This design was run with modified .lib files in place of the original ASAP7 PDK's. Gate delays, capacitances and power were changed (see the excerpt below), so these are not the results of the original ASAP7. The PDK's .lef, .gds and wire RC files are unchanged.

===== src/rtl/pc_fetch_unit_pkg.sv =====
// pc_fetch_unit_pkg: shared fetch constants and sequencer state type
package pc_fetch_unit_pkg;
  localparam int PC_W = 10;
  typedef enum logic [1:0] {IDLE, RUN, HALT} fetch_state_t;
endpackage


===== src/rtl/ret_addr_stack.sv =====
// ret_addr_stack: circular return-address stack; push when full overwrites the oldest entry
module ret_addr_stack #(
  parameter int DEPTH = 4,
  parameter int W = 10
) (
  input  logic         clk,
  input  logic         clr,
  input  logic         push,
  input  logic         pop,
  input  logic [W-1:0] din,
  output logic [W-1:0] top,
  output logic         full,
  output logic         empty
);
  import pc_fetch_unit_pkg::*;
  localparam int AW = $clog2(DEPTH);
  logic [W-1:0] mem [DEPTH];
  logic [AW-1:0] ptr;
  logic [AW:0] cnt;
  assign top = mem[ptr - 1'b1];
  assign full = cnt == (AW+1)'(DEPTH);
  assign empty = cnt == '0;
  always_ff @(posedge clk) begin
    if (clr) begin
      ptr <= '0;
      cnt <= '0;
    end else if (push) begin
      mem[ptr] <= din;
      ptr <= ptr + 1'b1;
      cnt <= full ? cnt : cnt + 1'b1;
    end else if (pop && !empty) begin
      ptr <= ptr - 1'b1;
      cnt <= cnt - 1'b1;
    end
  end
endmodule


===== src/rtl/pc_fetch_unit.sv =====
// pc_fetch_unit: program counter and fetch sequencer (start, linear fetch, branch, call/return, stall, halt)
module pc_fetch_unit #(
  parameter int PC_W = pc_fetch_unit_pkg::PC_W,
  parameter int START_ADDR = 0,
  parameter int STACK_DEPTH = 4
) (
  input  logic            clk,
  input  logic            reset,
  input  logic            start,
  input  logic            stall,
  input  logic            take_branch,
  input  logic            is_call,
  input  logic            is_ret,
  input  logic            halt_req,
  input  logic [PC_W-1:0] branch_target,
  output logic [PC_W-1:0] pc,
  output logic            fetch_valid,
  output logic            done,
  output logic            stk_ovf,
  output logic            stk_unf
);
  import pc_fetch_unit_pkg::*;
  fetch_state_t state;
  logic [PC_W-1:0] pc_inc, tos, pc_nxt;
  logic act, push, pop, clr, full, empty;
  assign act = state == RUN && !stall && !halt_req;
  assign push = act && is_call && !is_ret;
  assign pop = act && is_ret;
  assign clr = reset || (state == HALT && start);
  assign pc_inc = pc + 1'b1;
  assign pc_nxt = is_ret ? (empty ? pc_inc : tos) : (is_call || take_branch) ? branch_target : pc_inc;
  assign fetch_valid = state == RUN;
  ret_addr_stack #(.DEPTH(STACK_DEPTH), .W(PC_W)) u_stack (
    .clk(clk), .clr(clr), .push(push), .pop(pop), .din(pc_inc),
    .top(tos), .full(full), .empty(empty)
  );
  always_ff @(posedge clk) begin
    if (reset) begin
      state <= IDLE;
      pc <= PC_W'(START_ADDR);
      done <= 1'b0;
      stk_ovf <= 1'b0;
      stk_unf <= 1'b0;
    end else begin
      case (state)
        IDLE: if (start) begin
          pc <= PC_W'(START_ADDR);
          state <= RUN;
        end
        RUN: if (act) begin
          pc <= pc_nxt;
          stk_unf <= stk_unf | (is_ret & empty);
          stk_ovf <= stk_ovf | (is_call & !is_ret & full);
        end else if (!stall) begin
          state <= HALT;
          done <= 1'b1;
        end
        HALT: if (start) begin
          pc <= PC_W'(START_ADDR);
          done <= 1'b0;
          stk_ovf <= 1'b0;
          stk_unf <= 1'b0;
          state <= RUN;
        end
        default: state <= IDLE;
      endcase
    end
  end
endmodule

===== config.mk =====
export PLATFORM = asap7
export DESIGN_NAME = pc_fetch_unit
export DESIGN_NICKNAME = d
export VERILOG_FILES = /design/src/rtl/pc_fetch_unit_pkg.sv /design/src/rtl/ret_addr_stack.sv /design/src/rtl/pc_fetch_unit.sv
export SDC_FILE = /design/constraint.sdc
export NUM_CORES = 1
export LEC_CHECK = 0
export ABC_AREA = 0
export BUFFER_PORTS_ARGS = -buffer_cell BUFx2_ASAP7_75t_R
export CELL_PAD_IN_SITES_DETAIL_PLACEMENT = 0
export CELL_PAD_IN_SITES_GLOBAL_PLACEMENT = 2
export CORE_ASPECT_RATIO = 0.8
export CORE_MARGIN = 2
export CORE_UTILIZATION = 35
export CORNER = TC
export DETAILED_ROUTE_END_ITERATION = 16
export PLACE_DENSITY = 0.74
export SYNTH_ARGS = -nofsm -noshare
export SYNTH_HDL_FRONTEND = slang
export SYNTH_SLANG_ARGS = --single-unit
export TC_NLDM_LIB_FILES = /design/modified/asap7sc7p5t_AO_RVT_TT_nldm_211120.lib /design/modified/asap7sc7p5t_INVBUF_RVT_TT_nldm_220122.lib /design/modified/asap7sc7p5t_OA_RVT_TT_nldm_211120.lib /design/modified/asap7sc7p5t_SIMPLE_RVT_TT_nldm_211120.lib /design/modified/asap7sc7p5t_SEQ_RVT_TT_nldm_220123.lib

===== constraint.sdc =====
# times in ps, capacitances in fF
create_clock -name clk -period 610 [get_ports clk]
set_input_delay 122 -clock clk [delete_from_list [all_inputs] [get_ports clk]]
set_output_delay 122 -clock clk [all_outputs]
set_load 0.5 [all_outputs]

===== asap7_excerpts/config.mk =====
# Excerpt of asap7/config.mk
# The design's config.mk overrides what is set with ?=.
export DONT_USE_CELLS          = *x1p*_ASAP7* *xp*_ASAP7*
export DONT_USE_CELLS          += SDF* ICG*
export IO_PLACER_H             ?= M4
export IO_PLACER_V             ?= M5
export PLACE_DENSITY ?= 0.60
export MIN_ROUTING_LAYER       ?= M2
export MIN_CLK_ROUTING_LAYER   ?= M4
export MAX_ROUTING_LAYER       ?= M7

===== asap7_excerpts/tech.lef =====
# Excerpt of asap7/lef/asap7_tech_1x_201209.lef
LAYER M1
  TYPE ROUTING ;
  DIRECTION VERTICAL ;
  PITCH 0.036 ;
  WIDTH 0.018 ;
END M1
LAYER M2
  TYPE ROUTING ;
  DIRECTION HORIZONTAL ;
  WIDTH 0.018 ;
  PITCH 0.045 0.036 ;
END M2
LAYER M3
  TYPE ROUTING ;
  DIRECTION VERTICAL ;
  PITCH 0.036 ;
  WIDTH 0.018 ;
END M3
LAYER M4
  TYPE ROUTING ;
  DIRECTION HORIZONTAL ;
  PITCH 0.048 ;
  WIDTH 0.024 ;
END M4
LAYER M5
  TYPE ROUTING ;
  DIRECTION VERTICAL ;
  PITCH 0.048 ;
  WIDTH 0.024 ;
END M5
LAYER M6
  TYPE ROUTING ;
  DIRECTION HORIZONTAL ;
  PITCH 0.064 ;
  WIDTH 0.032 ;
END M6
LAYER M7
  TYPE ROUTING ;
  DIRECTION VERTICAL ;
  PITCH 0.064 ;
  WIDTH 0.032 ;
  TYPE ROUTING ;
  DIRECTION VERTICAL ;
END M7
# Excerpt of asap7/lef/asap7sc7p5t_28_R_1x_220121a.lef
SITE asap7sc7p5t
  CLASS CORE ;
  SIZE 0.054 BY 0.270 ;
END asap7sc7p5t

===== asap7_excerpts/setRC.tcl =====
# Excerpt of asap7/setRC.tcl
# Resistance in kohm and capacitance in fF, per um of wire. Final timing uses extracted values instead.
set_layer_rc -layer M2 -resistance 4.62311E-02 -capacitance 1.84542E-01
set_layer_rc -layer M3 -resistance 3.63251E-02 -capacitance 1.53955E-01
set_layer_rc -layer M4 -resistance 2.03083E-02 -capacitance 1.89434E-01
set_layer_rc -layer M5 -resistance 1.93005E-02 -capacitance 1.71593E-01
set_layer_rc -layer M6 -resistance 1.18619E-02 -capacitance 1.76146E-01
set_layer_rc -layer M7 -resistance 1.25311E-02 -capacitance 1.47030E-01
set_wire_rc -signal -resistance 3.23151E-02 -capacitance 1.73323E-01
set_wire_rc -clock -resistance 5.13971E-02 -capacitance 1.44549E-01

===== asap7_excerpts/modified/cells.lib =====
/* Modified .lib (not the original ASAP7 values) */
/* Excerpt of the modified library that the flow read. Cells: for some kinds of gate, the type with
   the most total area after synthesis of run 1. Some cells of the worst setup path after synthesis
   of run 1 are included. Delay tables are given for some arcs of that path, cut to the rows and
   columns near its slews and loads. Where several tables fit an arc's edges, the slowest sets its
   delay; tables that set no delay on this path are left out. The other tables are samples, cut to
   their first index points. All files have the units and conditions of the first. Other cells,
   attributes and tables are omitted. */
/* /design/modified/asap7sc7p5t_AO_RVT_TT_nldm_211120.lib (modified) */
library (asap7sc7p5t_AO_RVT_TT_nldm_211120) {
  delay_model : table_lookup;
  capacitive_load_unit (1,ff);
  leakage_power_unit : "1pW";
  time_unit : "1ps";
  voltage_unit : "1V";
  nom_voltage : 0.7;
  lu_table_template (delay_template_7x7_x1) {
    variable_1 : input_net_transition;
    variable_2 : total_output_net_capacitance;
  }
  cell (AO32x1_ASAP7_75t_R) {
    area : 0.11664;
    leakage_power () {
      value : 127.274;
    }
    pin (Y) {
      direction : output;
      function : "(A1 * A2 * A3) + (B1 * B2)";
      timing () {
        related_pin : "A1";
        timing_sense : positive_unate;
        timing_type : combinational;
        cell_rise (delay_template_7x7_x1) {
          index_1 ("5, 10, 20");
          index_2 ("0.72, 1.44");
          values ( \
            "18.1024, 21.1047", \
            "19.1603, 22.2066", \
            "21.6702, 24.7083" \
          );
        }
      }
    }
    pin (A1) {
      direction : input;
      capacitance : 0.406943;
      rise_capacitance : 0.403794;
      fall_capacitance : 0.406943;
    }
    pin (A2) {
      direction : input;
      capacitance : 0.337666;
      rise_capacitance : 0.337666;
      fall_capacitance : 0.334677;
    }
    pin (A3) {
      direction : input;
      capacitance : 0.376915;
      rise_capacitance : 0.376915;
      fall_capacitance : 0.373451;
    }
    pin (B1) {
      direction : input;
      capacitance : 0.358871;
      rise_capacitance : 0.358871;
      fall_capacitance : 0.35886;
    }
    pin (B2) {
      direction : input;
      capacitance : 0.324918;
      rise_capacitance : 0.324918;
      fall_capacitance : 0.320334;
    }
  }
}
/* /design/modified/asap7sc7p5t_INVBUF_RVT_TT_nldm_220122.lib (modified) */
library (asap7sc7p5t_INVBUF_RVT_TT_nldm_211120) {
  lu_table_template (delay_template_7x7_x1) {
    variable_1 : input_net_transition;
    variable_2 : total_output_net_capacitance;
  }
  cell (BUFx2_ASAP7_75t_R) {
    area : 0.0729;
    leakage_power () {
      value : 141.883;
    }
    pin (Y) {
      direction : output;
      function : "A";
      timing () {
        related_pin : "A";
        timing_sense : positive_unate;
        timing_type : combinational;
        cell_fall (delay_template_7x7_x1) {
          index_1 ("10, 20, 40");
          index_2 ("5.76, 11.52");
          values ( \
            "17.9475, 24.0451", \
            "20.1698, 26.3316", \
            "24.3846, 30.5067" \
          );
        }
      }
    }
    pin (A) {
      direction : input;
      capacitance : 0.502222;
      rise_capacitance : 0.502222;
      fall_capacitance : 0.502176;
    }
  }
  cell (INVx1_ASAP7_75t_R) {
    area : 0.04374;
    leakage_power () {
      value : 37.3459;
    }
    pin (Y) {
      direction : output;
      function : "!A";
      timing () {
        related_pin : "A";
        timing_sense : negative_unate;
        timing_type : combinational;
        cell_rise (delay_template_7x7_x1) {
          index_1 ("5, 10");
          index_2 ("0.72, 1.44, 2.88");
          values ( \
            "4.835, 6.88887, 10.9028", \
            "6.08955, 8.13113, 12.119" \
          );
        }
      }
    }
    pin (A) {
      direction : input;
      capacitance : 0.607529;
      rise_capacitance : 0.607529;
      fall_capacitance : 0.607254;
    }
  }
}
/* /design/modified/asap7sc7p5t_OA_RVT_TT_nldm_211120.lib (modified) */
library (asap7sc7p5t_OA_RVT_TT_nldm_211120) {
  lu_table_template (delay_template_7x7_x1) {
    variable_1 : input_net_transition;
    variable_2 : total_output_net_capacitance;
  }
  power_lut_template (power_template_7x7_x1) {
    variable_1 : input_transition_time;
    variable_2 : total_output_net_capacitance;
  }
  cell (OA21x2_ASAP7_75t_R) {
    area : 0.10206;
    leakage_power () {
      value : 176.044;
    }
    pin (Y) {
      direction : output;
      function : "(A1 * B) + (A2 * B)";
      timing () {
        related_pin : "B";
        timing_sense : positive_unate;
        timing_type : combinational;
        when : "(A1 * !A2)";
        cell_rise (delay_template_7x7_x1) {
          index_1 ("5, 10, 20, 40");
          index_2 ("1.44, 2.88");
          values ( \
            "15.9087, 18.5935", \
            "16.7488, 19.4323", \
            "18.4197, 21.0988", \
            "21.3855, 24.0972" \
          );
        }
      }
      internal_power () {
        related_pin : "B";
        when : "(!A1 * A2)";
        rise_power (power_template_7x7_x1) {
          index_1 ("5, 10");
          index_2 ("1.44, 2.88, 5.76");
          values ( \
            "0.197377, 0.206915, 0.216592", \
            "0.193169, 0.20242, 0.212344" \
          );
        }
      }
    }
    pin (A1) {
      direction : input;
      capacitance : 0.477028;
      rise_capacitance : 0.470545;
      fall_capacitance : 0.477028;
    }
    pin (A2) {
      direction : input;
      capacitance : 0.503006;
      rise_capacitance : 0.502175;
      fall_capacitance : 0.503006;
    }
    pin (B) {
      direction : input;
      capacitance : 0.492482;
      rise_capacitance : 0.492482;
      fall_capacitance : 0.485995;
    }
  }
}
/* /design/modified/asap7sc7p5t_SIMPLE_RVT_TT_nldm_211120.lib (modified) */
library (asap7sc7p5t_SIMPLE_RVT_TT_nldm_211120) {
  lu_table_template (delay_template_7x7_x1) {
    variable_1 : input_net_transition;
    variable_2 : total_output_net_capacitance;
  }
  power_lut_template (power_template_7x7_x1) {
    variable_1 : input_transition_time;
    variable_2 : total_output_net_capacitance;
  }
  cell (AND2x2_ASAP7_75t_R) {
    area : 0.08748;
    leakage_power () {
      value : 176.747;
    }
    pin (Y) {
      direction : output;
      function : "(A * B)";
      timing () {
        related_pin : "A";
        timing_sense : positive_unate;
        timing_type : combinational;
        cell_rise (delay_template_7x7_x1) {
          index_1 ("5, 10");
          index_2 ("1.44, 2.88, 5.76");
          values ( \
            "18.6405, 22.0778, 28.0498", \
            "19.8025, 23.2294, 29.2244" \
          );
        }
      }
    }
    pin (A) {
      direction : input;
      capacitance : 0.372161;
      rise_capacitance : 0.372161;
      fall_capacitance : 0.361979;
    }
    pin (B) {
      direction : input;
      capacitance : 0.405268;
      rise_capacitance : 0.405039;
      fall_capacitance : 0.405268;
    }
  }
  cell (NAND2x1_ASAP7_75t_R) {
    area : 0.08748;
    leakage_power () {
      value : 80.2872;
    }
    pin (Y) {
      direction : output;
      function : "(!A) + (!B)";
      timing () {
        related_pin : "B";
        timing_sense : negative_unate;
        timing_type : combinational;
        cell_rise (delay_template_7x7_x1) {
          index_1 ("20, 40, 80");
          index_2 ("0.72, 1.44");
          values ( \
            "10.9129, 13.7595", \
            "14.5762, 18.4601", \
            "19.8052, 25.1711" \
          );
        }
      }
      internal_power () {
        related_pin : "B";
        rise_power (power_template_7x7_x1) {
          index_1 ("5, 10, 20");
          index_2 ("0.72, 1.44");
          values ( \
            "0.126032, 0.131045", \
            "0.121074, 0.125002", \
            "0.116169, 0.119157" \
          );
        }
      }
    }
    pin (A) {
      direction : input;
      capacitance : 1.0595;
      rise_capacitance : 1.0595;
      fall_capacitance : 1.02075;
    }
    pin (B) {
      direction : input;
      capacitance : 1.05965;
      rise_capacitance : 1.05806;
      fall_capacitance : 1.05965;
    }
  }
  cell (NOR2x1_ASAP7_75t_R) {
    area : 0.08748;
    leakage_power () {
      value : 51.6996;
    }
    pin (Y) {
      direction : output;
      function : "(!A * !B)";
      timing () {
        related_pin : "A";
        timing_sense : negative_unate;
        timing_type : combinational;
        cell_rise (delay_template_7x7_x1) {
          index_1 ("5, 10, 20");
          index_2 ("0.72, 1.44, 2.88");
          values ( \
            "5.88756, 7.66735, 11.1736", \
            "6.84139, 8.63524, 12.1597", \
            "8.3558, 10.3519, 13.8953" \
          );
        }
      }
    }
    pin (A) {
      direction : input;
      capacitance : 0.871183;
      rise_capacitance : 0.838456;
      fall_capacitance : 0.871183;
    }
    pin (B) {
      direction : input;
      capacitance : 0.884947;
      rise_capacitance : 0.884947;
      fall_capacitance : 0.882798;
    }
  }
  cell (OR2x2_ASAP7_75t_R) {
    area : 0.08748;
    pin (Y) {
      direction : output;
      function : "(A) + (B)";
      timing () {
        related_pin : "A";
        timing_sense : positive_unate;
        timing_type : combinational;
        cell_fall (delay_template_7x7_x1) {
          index_1 ("5, 10");
          index_2 ("1.44, 2.88, 5.76");
          values ( \
            "17.7018, 20.3114, 24.6253", \
            "18.7465, 21.3484, 25.6729" \
          );
        }
      }
    }
    pin (A) {
      direction : input;
      capacitance : 0.582725;
      rise_capacitance : 0.569777;
      fall_capacitance : 0.582725;
    }
    pin (B) {
      direction : input;
      capacitance : 0.598879;
      rise_capacitance : 0.598879;
      fall_capacitance : 0.597493;
    }
  }
  cell (OR3x1_ASAP7_75t_R) {
    area : 0.08748;
    leakage_power () {
      value : 122.495;
    }
    pin (Y) {
      direction : output;
      function : "(A) + (B) + (C)";
      timing () {
        related_pin : "C";
        timing_sense : positive_unate;
        timing_type : combinational;
        cell_fall (delay_template_7x7_x1) {
          index_1 ("5, 10");
          index_2 ("0.72, 1.44");
          values ( \
            "21.2501, 23.9671", \
            "22.0962, 24.8298" \
          );
        }
      }
    }
    pin (A) {
      direction : input;
      capacitance : 0.680235;
      rise_capacitance : 0.680235;
      fall_capacitance : 0.677824;
    }
    pin (B) {
      direction : input;
      capacitance : 0.636021;
      rise_capacitance : 0.623004;
      fall_capacitance : 0.636021;
    }
    pin (C) {
      direction : input;
      capacitance : 0.63635;
      rise_capacitance : 0.622119;
      fall_capacitance : 0.63635;
    }
  }
  cell (OR5x1_ASAP7_75t_R) {
    area : 0.11664;
    pin (Y) {
      direction : output;
      function : "(A) + (B) + (C) + (D) + (E)";
      timing () {
        related_pin : "E";
        timing_sense : positive_unate;
        timing_type : combinational;
        cell_fall (delay_template_7x7_x1) {
          index_1 ("10, 20");
          index_2 ("0.72, 1.44");
          values ( \
            "35.3629, 38.7988", \
            "36.7952, 40.2351" \
          );
        }
      }
    }
    pin (A) {
      direction : input;
      capacitance : 0.59416;
      rise_capacitance : 0.59416;
      fall_capacitance : 0.592592;
    }
    pin (B) {
      direction : input;
      capacitance : 0.540117;
      rise_capacitance : 0.526879;
      fall_capacitance : 0.540117;
    }
    pin (C) {
      direction : input;
      capacitance : 0.538207;
      rise_capacitance : 0.52459;
      fall_capacitance : 0.538207;
    }
    pin (D) {
      direction : input;
      capacitance : 0.538931;
      rise_capacitance : 0.525597;
      fall_capacitance : 0.538931;
    }
    pin (E) {
      direction : input;
      capacitance : 0.581836;
      rise_capacitance : 0.567535;
      fall_capacitance : 0.581836;
    }
  }
  cell (XNOR2x2_ASAP7_75t_R) {
    area : 0.16038;
    leakage_power () {
      value : 139.557;
    }
    pin (Y) {
      direction : output;
      function : "(A * B) + (!A * !B)";
      timing () {
        related_pin : "A";
        timing_sense : positive_unate;
        timing_type : combinational;
        when : "B";
        cell_rise (delay_template_7x7_x1) {
          index_1 ("5, 10, 20");
          index_2 ("1.44, 2.88");
          values ( \
            "21.6738, 25.3315", \
            "22.8165, 26.4738", \
            "25.0416, 28.6868" \
          );
        }
      }
    }
    pin (A) {
      direction : input;
      capacitance : 0.797577;
      rise_capacitance : 0.794082;
      fall_capacitance : 0.797577;
    }
    pin (B) {
      direction : input;
      capacitance : 0.771085;
      rise_capacitance : 0.771085;
      fall_capacitance : 0.685331;
    }
  }
}
/* /design/modified/asap7sc7p5t_SEQ_RVT_TT_nldm_220123.lib (modified) */
library (asap7sc7p5t_SEQ_RVT_TT_nldm_220123) {
  lu_table_template (delay_template_7x7) {
    variable_1 : input_net_transition;
    variable_2 : total_output_net_capacitance;
  }
  power_lut_template (passive_power_template_7x1) {
    variable_1 : input_transition_time;
  }
  cell (DFFHQNx1_ASAP7_75t_R) {
    area : 0.2916;
    leakage_power () {
      value : 156.221;
    }
    pin (QN) {
      direction : output;
      function : "IQN";
      timing () {
        related_pin : "CLK";
        timing_sense : non_unate;
        timing_type : rising_edge;
        cell_rise (delay_template_7x7) {
          index_1 ("5, 10");
          index_2 ("0.72, 1.44, 2.88");
          values ( \
            "50.6364, 55.8992, 64.4705", \
            "52.5002, 57.7689, 66.342" \
          );
        }
      }
    }
    pin (CLK) {
      direction : input;
      capacitance : 0.436757;
      rise_capacitance : 0.43651;
      fall_capacitance : 0.436757;
      internal_power () {
        when : "(!D * !QN)";
        fall_power (passive_power_template_7x1) {
          index_1 ("5, 10");
          values ( \
            "0.367256, 0.365059" \
          );
        }
      }
    }
    pin (D) {
      direction : input;
      capacitance : 0.514116;
      rise_capacitance : 0.514116;
      fall_capacitance : 0.51125;
    }
    ff (IQN,IQNN) {
      clocked_on : "CLK";
      next_state : "!D";
    }
  }
}

The following results are with the modified .lib, not the original.
Cells and area after synthesis of run 1, for the excerpt's cell types
{ "synth_cell_usage": {"columns": ["lib_cell", "count", "area_um2"], "rows": [
  ["DFFHQNx1", 60, 17.496],
  ["NAND2x1", 69, 6.036],
  ["OA21x2", 54, 5.511],
  ["BUFx2", 28, 2.041],
  ["INVx1", 42, 1.837],
  ["OR3x1", 14, 1.225],
  ["XNOR2x2", 7, 1.123],
  ["AND2x2", 11, 0.962],
  ["AO32x1", 7, 0.816],
  ["OR2x2", 8, 0.700],
  ["OR5x1", 6, 0.700],
  ["NOR2x1", 3, 0.262],
  ["types not in the excerpt (21)", 64, 7.844],
  ["all cells", 373, 46.554]
]} }

Worst setup path after synthesis of run 1, arc by arc
Ideal clock, no wire load.
{ "synth_path_start": {"path_kind": "in2reg", "input_arrival_ps": 122.0} }
{ "synth_path_arcs": {"columns": ["lib_cell", "pins", "edges", "input_slew_ps", "fanout", "output_load_fF", "arc_delay_ps", "t_out_ps"], "rows": [
  ["OR2x2", "A -> Y", "fall -> fall", 0.0, 2, 1.55, 16.9, 138.9],
  ["OR3x1", "C -> Y", "fall -> fall", 8.8, 2, 1.08, 23.3, 162.1],
  ["BUFx2", "A -> Y", "fall -> fall", 11.5, 10, 6.43, 19.0, 181.1],
  ["OR5x1", "E -> Y", "fall -> fall", 16.3, 2, 1.00, 37.6, 218.7],
  ["BUFx2", "A -> Y", "fall -> fall", 13.9, 10, 10.60, 24.0, 242.7],
  ["NAND2x1", "B -> Y", "fall -> rise", 24.9, 1, 0.49, 10.8, 253.5],
  ["OA21x2", "B -> Y", "rise -> rise", 14.0, 1, 0.51, 15.7, 269.2]
]} }
{ "synth_capture": {"arrival_ps": 269.2, "t_required_ps": 595.3, "slack_ps": 326.1} }

The following results are with the modified .lib, not the original.
==> results.py, run 1 <==
metrics = {
    "synth": {
        "synth_compound_area_share_pct": 26.3,
        "synth_nets": 391,
        "synth_ff_type": "DFFHQNx1",
        "syn_area_um2": 46.6,
        "syn_area_per_cell_um2": 0.125,
        "synthAdderAreaFrac_pct": 0,
        "ys_seq_area_share_pct": 37.6,
        "ys_types": 33,
        "synth_simple_gate_area_share_pct": 23.5,
        "synth_comb_area_leader": "compound AO/OA/AOI/OAI gates",
        "synth_xor_area_share_pct": 3.85,
        "ys_ff_latch": 60,
        "synth_cells": 373,
        "yosys_warnings": 1,
        "synth-async-reset-ratio_pct": 0,
    },
    "placement": {
        "portBuffers": 31,
        "dp.cells": 448,
        "dpl_cell_area_um2": 48.7,
        "place.gp.congestion": 0.546,
        "hpwl_um": 681,
    },
    "clock_network": {
        "clock_sinks": 60,
        "post-cts-setup-buffers": 0,
        "cts_made_buffers": 9,
        "clk_latency_ps": 37,
        "clk_pin_slew_worst_paths_ps": 13,
        "cts_root_buffer": "BUFx4",
        "cts_tree": "done",
        "hold_buffers": 0,
        "cts_buffer_depth": 2,
        "cts_max_level": 3,
        "cts_resized": 0,
    },
    "sta": {
        "hold_ws_ps": 51.8,
        "worst_pin_slew_ps": 201,
        "grt_setup_unrepaired": "no",
        "setup_viol": 0,
        "period_minus_slack_ps": 321,
        "slew_viol_final": 0,
        "clock_skew_ps": 2.51,
        "final_hold_viol_count": 0,
        "slew-limit-headroom_pct": 37.1,
        "fmax_mhz": 3110,
        "min_period_over_period_pct": 52.7,
        "tns_ps": 0,
    },
    "worst_setup_path": {
        "slowest_stage": "DFFHQNx2",
        "critical_path_class": "flip-flop to flip-flop",
        "path_delay_family": "flip-flops",
        "cp.arrival_ps": 345,
        "required_ps": 634,
        "cp_slowest_stage_delay_ps": 144,
        "worstPathMaxFanout": 43,
        "cp-end-kind": "flip-flop",
        "startpoint_type": "flip-flop",
        "path_buf_inv": 1,
        "path_cells": "INVx1, OR5x1, NAND2x1, OA21x2",
    },
    "routing": {
        "ant_nets": 0,
        "via_per_inst": 6.82,
        "wl_um": 945,
        "routedWlPerCell_um": 2.04,
        "dr.pass1.iters": 4,
        "route.detailed.drc": 0,
        "num_vias": 3158,
        "drtIter0Drc": 91,
    },
    "finish": {
        "syn_to_final_growth_pct": 7.89,
        "fin_cells": 463,
        "final_common_cell": "NAND2x1",
        "layout_common_cells": "NAND2x1 (69), DFFHQNx1 (59), OA21x2 (54)",
        "fin_area_um2": 50.2,
        "drive_gt1_share_pct": 40.6,
        "fillerInstances": 664,
        "nNetsFinal": 403,
        "final_core_util_pct": 39.3,
        "antenna_cells": 0,
    },
    "floorplan": {
        "start_util_pct": 36.4,
        "die_x_um": 16.9,
        "dieHeight_um": 14.3,
        "core-area_um2": 128,
        "pin_count": 32,
        "num_rows": 37,
        "dieArea_um2": 242,
    },
    "status": {
        "status": "finished, final reports clean",
    },
    "power_and_ir_drop": {
        "leakage_nw": 42.8,
        "ir_worst_vdd_v": 0.00125,
        "p_per_area_nw_per_um2": 3690,
    },
    "worst_hold_path": {
        "worst_hold_path_type": "flip-flop to flip-flop",
    },
    "global_route": {
        "grt_pass1_wl_um": 1480,
        "grt_pass1_vias": 2740,
        "grt_start_max_net_pins": 44,
        "grt-ovfl-total": 0,
        "gr-usage-all-layers_pct": 4.86,
    },
    "flow_run": {
        "drv_cap": 0,
    },
}
==> worst paths after layout <==
| path | startpoint | endpoint | slack [ps] | cells after the start |
|---|---|---|---|---|
| setup / recovery | u_stack.ptr[1]$_SDFFE_PP0P_ | u_stack.mem[1][8]$_DFFE_PP_ | 289 | 4 |
| hold / removal | done$_SDFFE_PP0P_ | done$_SDFFE_PP0P_ | 52 | 1 |
| setup reg to reg | u_stack.ptr[1]$_SDFFE_PP0P_ | u_stack.mem[1][8]$_DFFE_PP_ | 289 | 4 |
| hold reg to reg | done$_SDFFE_PP0P_ | done$_SDFFE_PP0P_ | 52 | 1 |
==> power by group <==
group	switching [mW]	total [mW]	leakage, nW	internal [mW]
logic	0.0113	0.0265	32.1	0.0152
registers	0.00569	0.0871	8.90	0.0814
clock network	0.0383	0.0718	1.79	0.0336
==> logic make-up (layout without fill, tap and decap cells) <==
logic type	Yosys count	in the layout
flip-flops	60	60
AO/OA/AOI/OAI	109	109
buffers and inverters	72	88
XOR/XNOR	11	11
AND/OR/NAND/NOR	121	121
==> cell type report <==
| type | count | area, um^2 | area share, % |
|---|---|---|---|
| inverter | 42 | 1.84 | 3.66 |
| clock inverter | 1 | 0.0583 | 0.116 |
| timing repair buffer | 31 | 2.26 | 4.50 |
| clock buffer | 14 | 1.46 | 2.90 |
| tap | 74 | 2.16 | 4.30 |
| multi-input combinational | 241 | 24.9 | 49.7 |
| sequential | 60 | 17.5 | 34.9 |
==> registers in the layout, summed over array words and instances (netlist names) <==
name         count
done             1
pc              10
state            2
stk_ovf          1
stk_unf          1
u_stack.cnt      3
u_stack.mem     40
u_stack.ptr      2
==> metrics by stage <==
stage          total power, mW  setup slack [ps]
3_5_place_dp             0.115               256
6_report                 0.185               289
5_1_grt                  0.193               276
3_3_place_gp             0.115               258
2_1_floorplan            0.111               326
4_1_cts                  0.188               288
==> metal layers <==
layer  track usage [%]  routed length [um]  up-vias
M7                   0                   0        -
M6                   0                   0        0
M5                1.19                  18        0
M4                2.14                  68       19
M3                7.98                 394      127
M2                12.6                 463     1732
M1                   -                   -     1280
==> cells in the mapped netlist, drive strengths merged, types with 4 or more instances <==
library cell / number / area share, %
AO21: 7 / 1.3
DFFHQN: 60 / 38
INV: 42 / 3.9
OA211: 23 / 5.8
AO32: 7 / 1.8
BUF: 30 / 4.9
OA21: 54 / 12
XNOR2: 9 / 3.2
OR2: 8 / 1.5
NAND2: 69 / 13
AND2: 11 / 2.1
OAI21: 5 / 1.3
AOI21: 4 / 1.0
OR4: 4 / 0.88
OR5: 6 / 1.5
OR3: 14 / 2.6
Power figures use the tool's default switching activity.
==> run 2: changes to the inputs <==
==> constraint.sdc (replaced) <==
# times in ps, capacitances in fF
create_clock -name clk -period 315 [get_ports clk]
set_input_delay 63 -clock clk [delete_from_list [all_inputs] [get_ports clk]]
set_output_delay 63 -clock clk [all_outputs]
set_load 0.5 [all_outputs]
The following results are with the modified .lib, not the original.
==> run 2 against run 1 <==
Compared with the run above:
- via count up 2.2%
- flip-flop and latch count did not move
- clock skew fell by 0.26 ps
- sequential power grew 93%
- worst setup slack got worse by 220 ps
- worst hold slack got worse by 21 ps
- critical endpoint is now u_stack.mem[0][8]$_DFFE_PP_
==> results.py, run 2 (synthesized netlist as in run 1, its figures left out) <==
metrics = {
    "status": {
        "status": "finished, final reports clean",
    },
    "global_route": {
        "grt_start_max_net_pins": 21,
        "grt_pass1_vias": 2903,
        "grt-ovfl-total": 0,
        "grt_pass1_wl_um": 1520,
        "gr-usage-all-layers_pct": 4.97,
    },
    "worst_setup_path": {
        "cp_slowest_stage_delay_ps": 73,
        "startpoint_type": "flip-flop",
        "path_buf_inv": 2,
        "path_delay_family": "simple AND/OR/NAND/NOR gates",
        "required_ps": 340,
        "path_depth": 6,
        "path_cells": "INVx1, OR3x1, OR5x1, BUFx3, NAND2x1, OA21x2",
        "worstPathMaxFanout": 20,
        "slowest_stage": "DFFHQNx1",
        "critical_path_class": "flip-flop to flip-flop",
        "reg2reg_depth": 6,
        "cp.arrival_ps": 274,
        "cp-end-kind": "flip-flop",
    },
    "finish": {
        "antenna_cells": 0,
        "final_core_util_pct": 39.9,
        "multi_input_area_um2": 24.9,
        "reg_top3": "u_stack.mem x40, pc x10, u_stack.cnt x3",
        "drive_gt1_share_pct": 42.3,
        "syn_to_final_growth_pct": 9.58,
        "seq_area_um2": 17.5,
        "largest_reg_flops": 40,
        "layout_common_cells": "NAND2x1 (69), DFFHQNx1 (59), OA21x2 (54)",
        "nNetsFinal": 413,
        "fin_cells": 474,
        "largest_register": "u_stack.mem",
        "final_common_cell": "NAND2x1",
        "fillerInstances": 654,
    },
    "sta": {
        "grt_setup_unrepaired": "no",
        "fmax_mhz": 4020,
        "slew-limit-headroom_pct": 72.0,
        "setup_viol": 0,
        "slew_viol_final": 0,
        "min_period_over_period_pct": 79.0,
        "final_hold_viol_count": 0,
        "worst_pin_slew_ps": 89.6,
        "period_minus_slack_ps": 249,
        "clock_skew_ps": 2.25,
        "tns_ps": 0,
        "hold_ws_ps": 30.8,
    },
    "clock_network": {
        "cts_made_buffers": 9,
        "cts_resized": 0,
        "cts_tree": "done",
        "clk_latency_ps": 37,
        "hold_buffers": 0,
        "clk_pin_slew_worst_paths_ps": 13,
        "cts_root_buffer": "BUFx4",
        "clock_sinks": 60,
        "post-cts-setup-buffers": 0,
        "cts_buffer_depth": 2,
        "cts_max_level": 3,
    },
    "routing": {
        "dr.pass1.iters": 2,
        "via_per_inst": 6.81,
        "num_vias": 3228,
        "drtIter0Drc": 111,
        "ant_nets": 0,
        "wl_um": 967,
        "route.detailed.drc": 0,
        "routedWlPerCell_um": 2.04,
    },
    "floorplan": {
        "pin_count": 32,
        "num_rows": 37,
        "start_util_pct": 36.4,
        "dieHeight_um": 14.3,
        "dieArea_um2": 242,
        "die_x_um": 16.9,
        "core-area_um2": 128,
    },
    "placement": {
        "place.gp.congestion": 0.543,
        "portBuffers": 31,
        "dp.cells": 458,
        "hpwl_um": 711,
    },
    "power_and_ir_drop": {
        "swShare_pct": 31.6,
        "netSwitchingPower_mw": 0.112,
        "ir_worst_vdd_v": 0.00139,
        "power_frac_comb_pct": 14.8,
        "leakage_nw": 44.7,
        "seqPwrFrac_pct": 47.4,
        "clkPwrFrac_pct": 37.9,
        "intPower_mw": 0.242,
        "p_per_area_nw_per_um2": 6950,
    },
    "worst_hold_path": {
        "worst_hold_path_type": "input pin to flip-flop",
        "whs_path_depth": 2,
    },
    "flow_run": {
        "drv_cap": 0,
    },
}
-- run 2: through the flow --
step           cell area [um^2]  total power, mW  setup WS, ps
2_1_floorplan              46.6            0.214          88.1
6_report                   51.0            0.355          66.1
4_1_cts                    51.0            0.359          68.8
5_1_grt                    51.0            0.371          56.5
3_5_place_dp               49.6            0.224          64.9
3_3_place_gp               49.6            0.224          65.9
-- run 2: cell type report --
cell class	instances	share of cell area, %
clock inverter	5	0.629
sequential	60	34.3
timing repair buffer	41	6.14
inverter	42	3.60
tap	74	4.23
multi-input combinational	241	48.9
clock buffer	11	2.17
-- run 2: routing by layer --
| layer | track usage [%] | wire, um | share of wire [%] |
|---|---|---|---|
| M7 | 0 | 0 | 0 |
| M5 | 1.62 | 24 | 2.5 |
| M3 | 7.99 | 391 | 40 |
| M6 | 0 | 0 | 0 |
| M2 | 13.0 | 476 | 49 |
| M4 | 1.92 | 74 | 7.7 |
-- run 2: final timing paths --
check                                end  slack, ps                  start
max          u_stack.mem[0][8]$_DFFE_PP_         66  state[1]$_SDFFE_PP0P_
min                    done$_SDFFE_PP0P_         31                  reset
max reg2reg  u_stack.mem[0][8]$_DFFE_PP_         66  state[1]$_SDFFE_PP0P_
min reg2reg            done$_SDFFE_PP0P_         51      done$_SDFFE_PP0P_
-- run 2: power groups by stage --
stage                     Clock, mW  Combinational [mW]  Sequential (mW)
after floorplan                   0              0.0437            0.171
after global placement            0              0.0520            0.172
after detailed placement          0              0.0524            0.172
after CTS                     0.138              0.0527            0.168
after global routing          0.147              0.0558            0.168
final                         0.134              0.0524            0.168
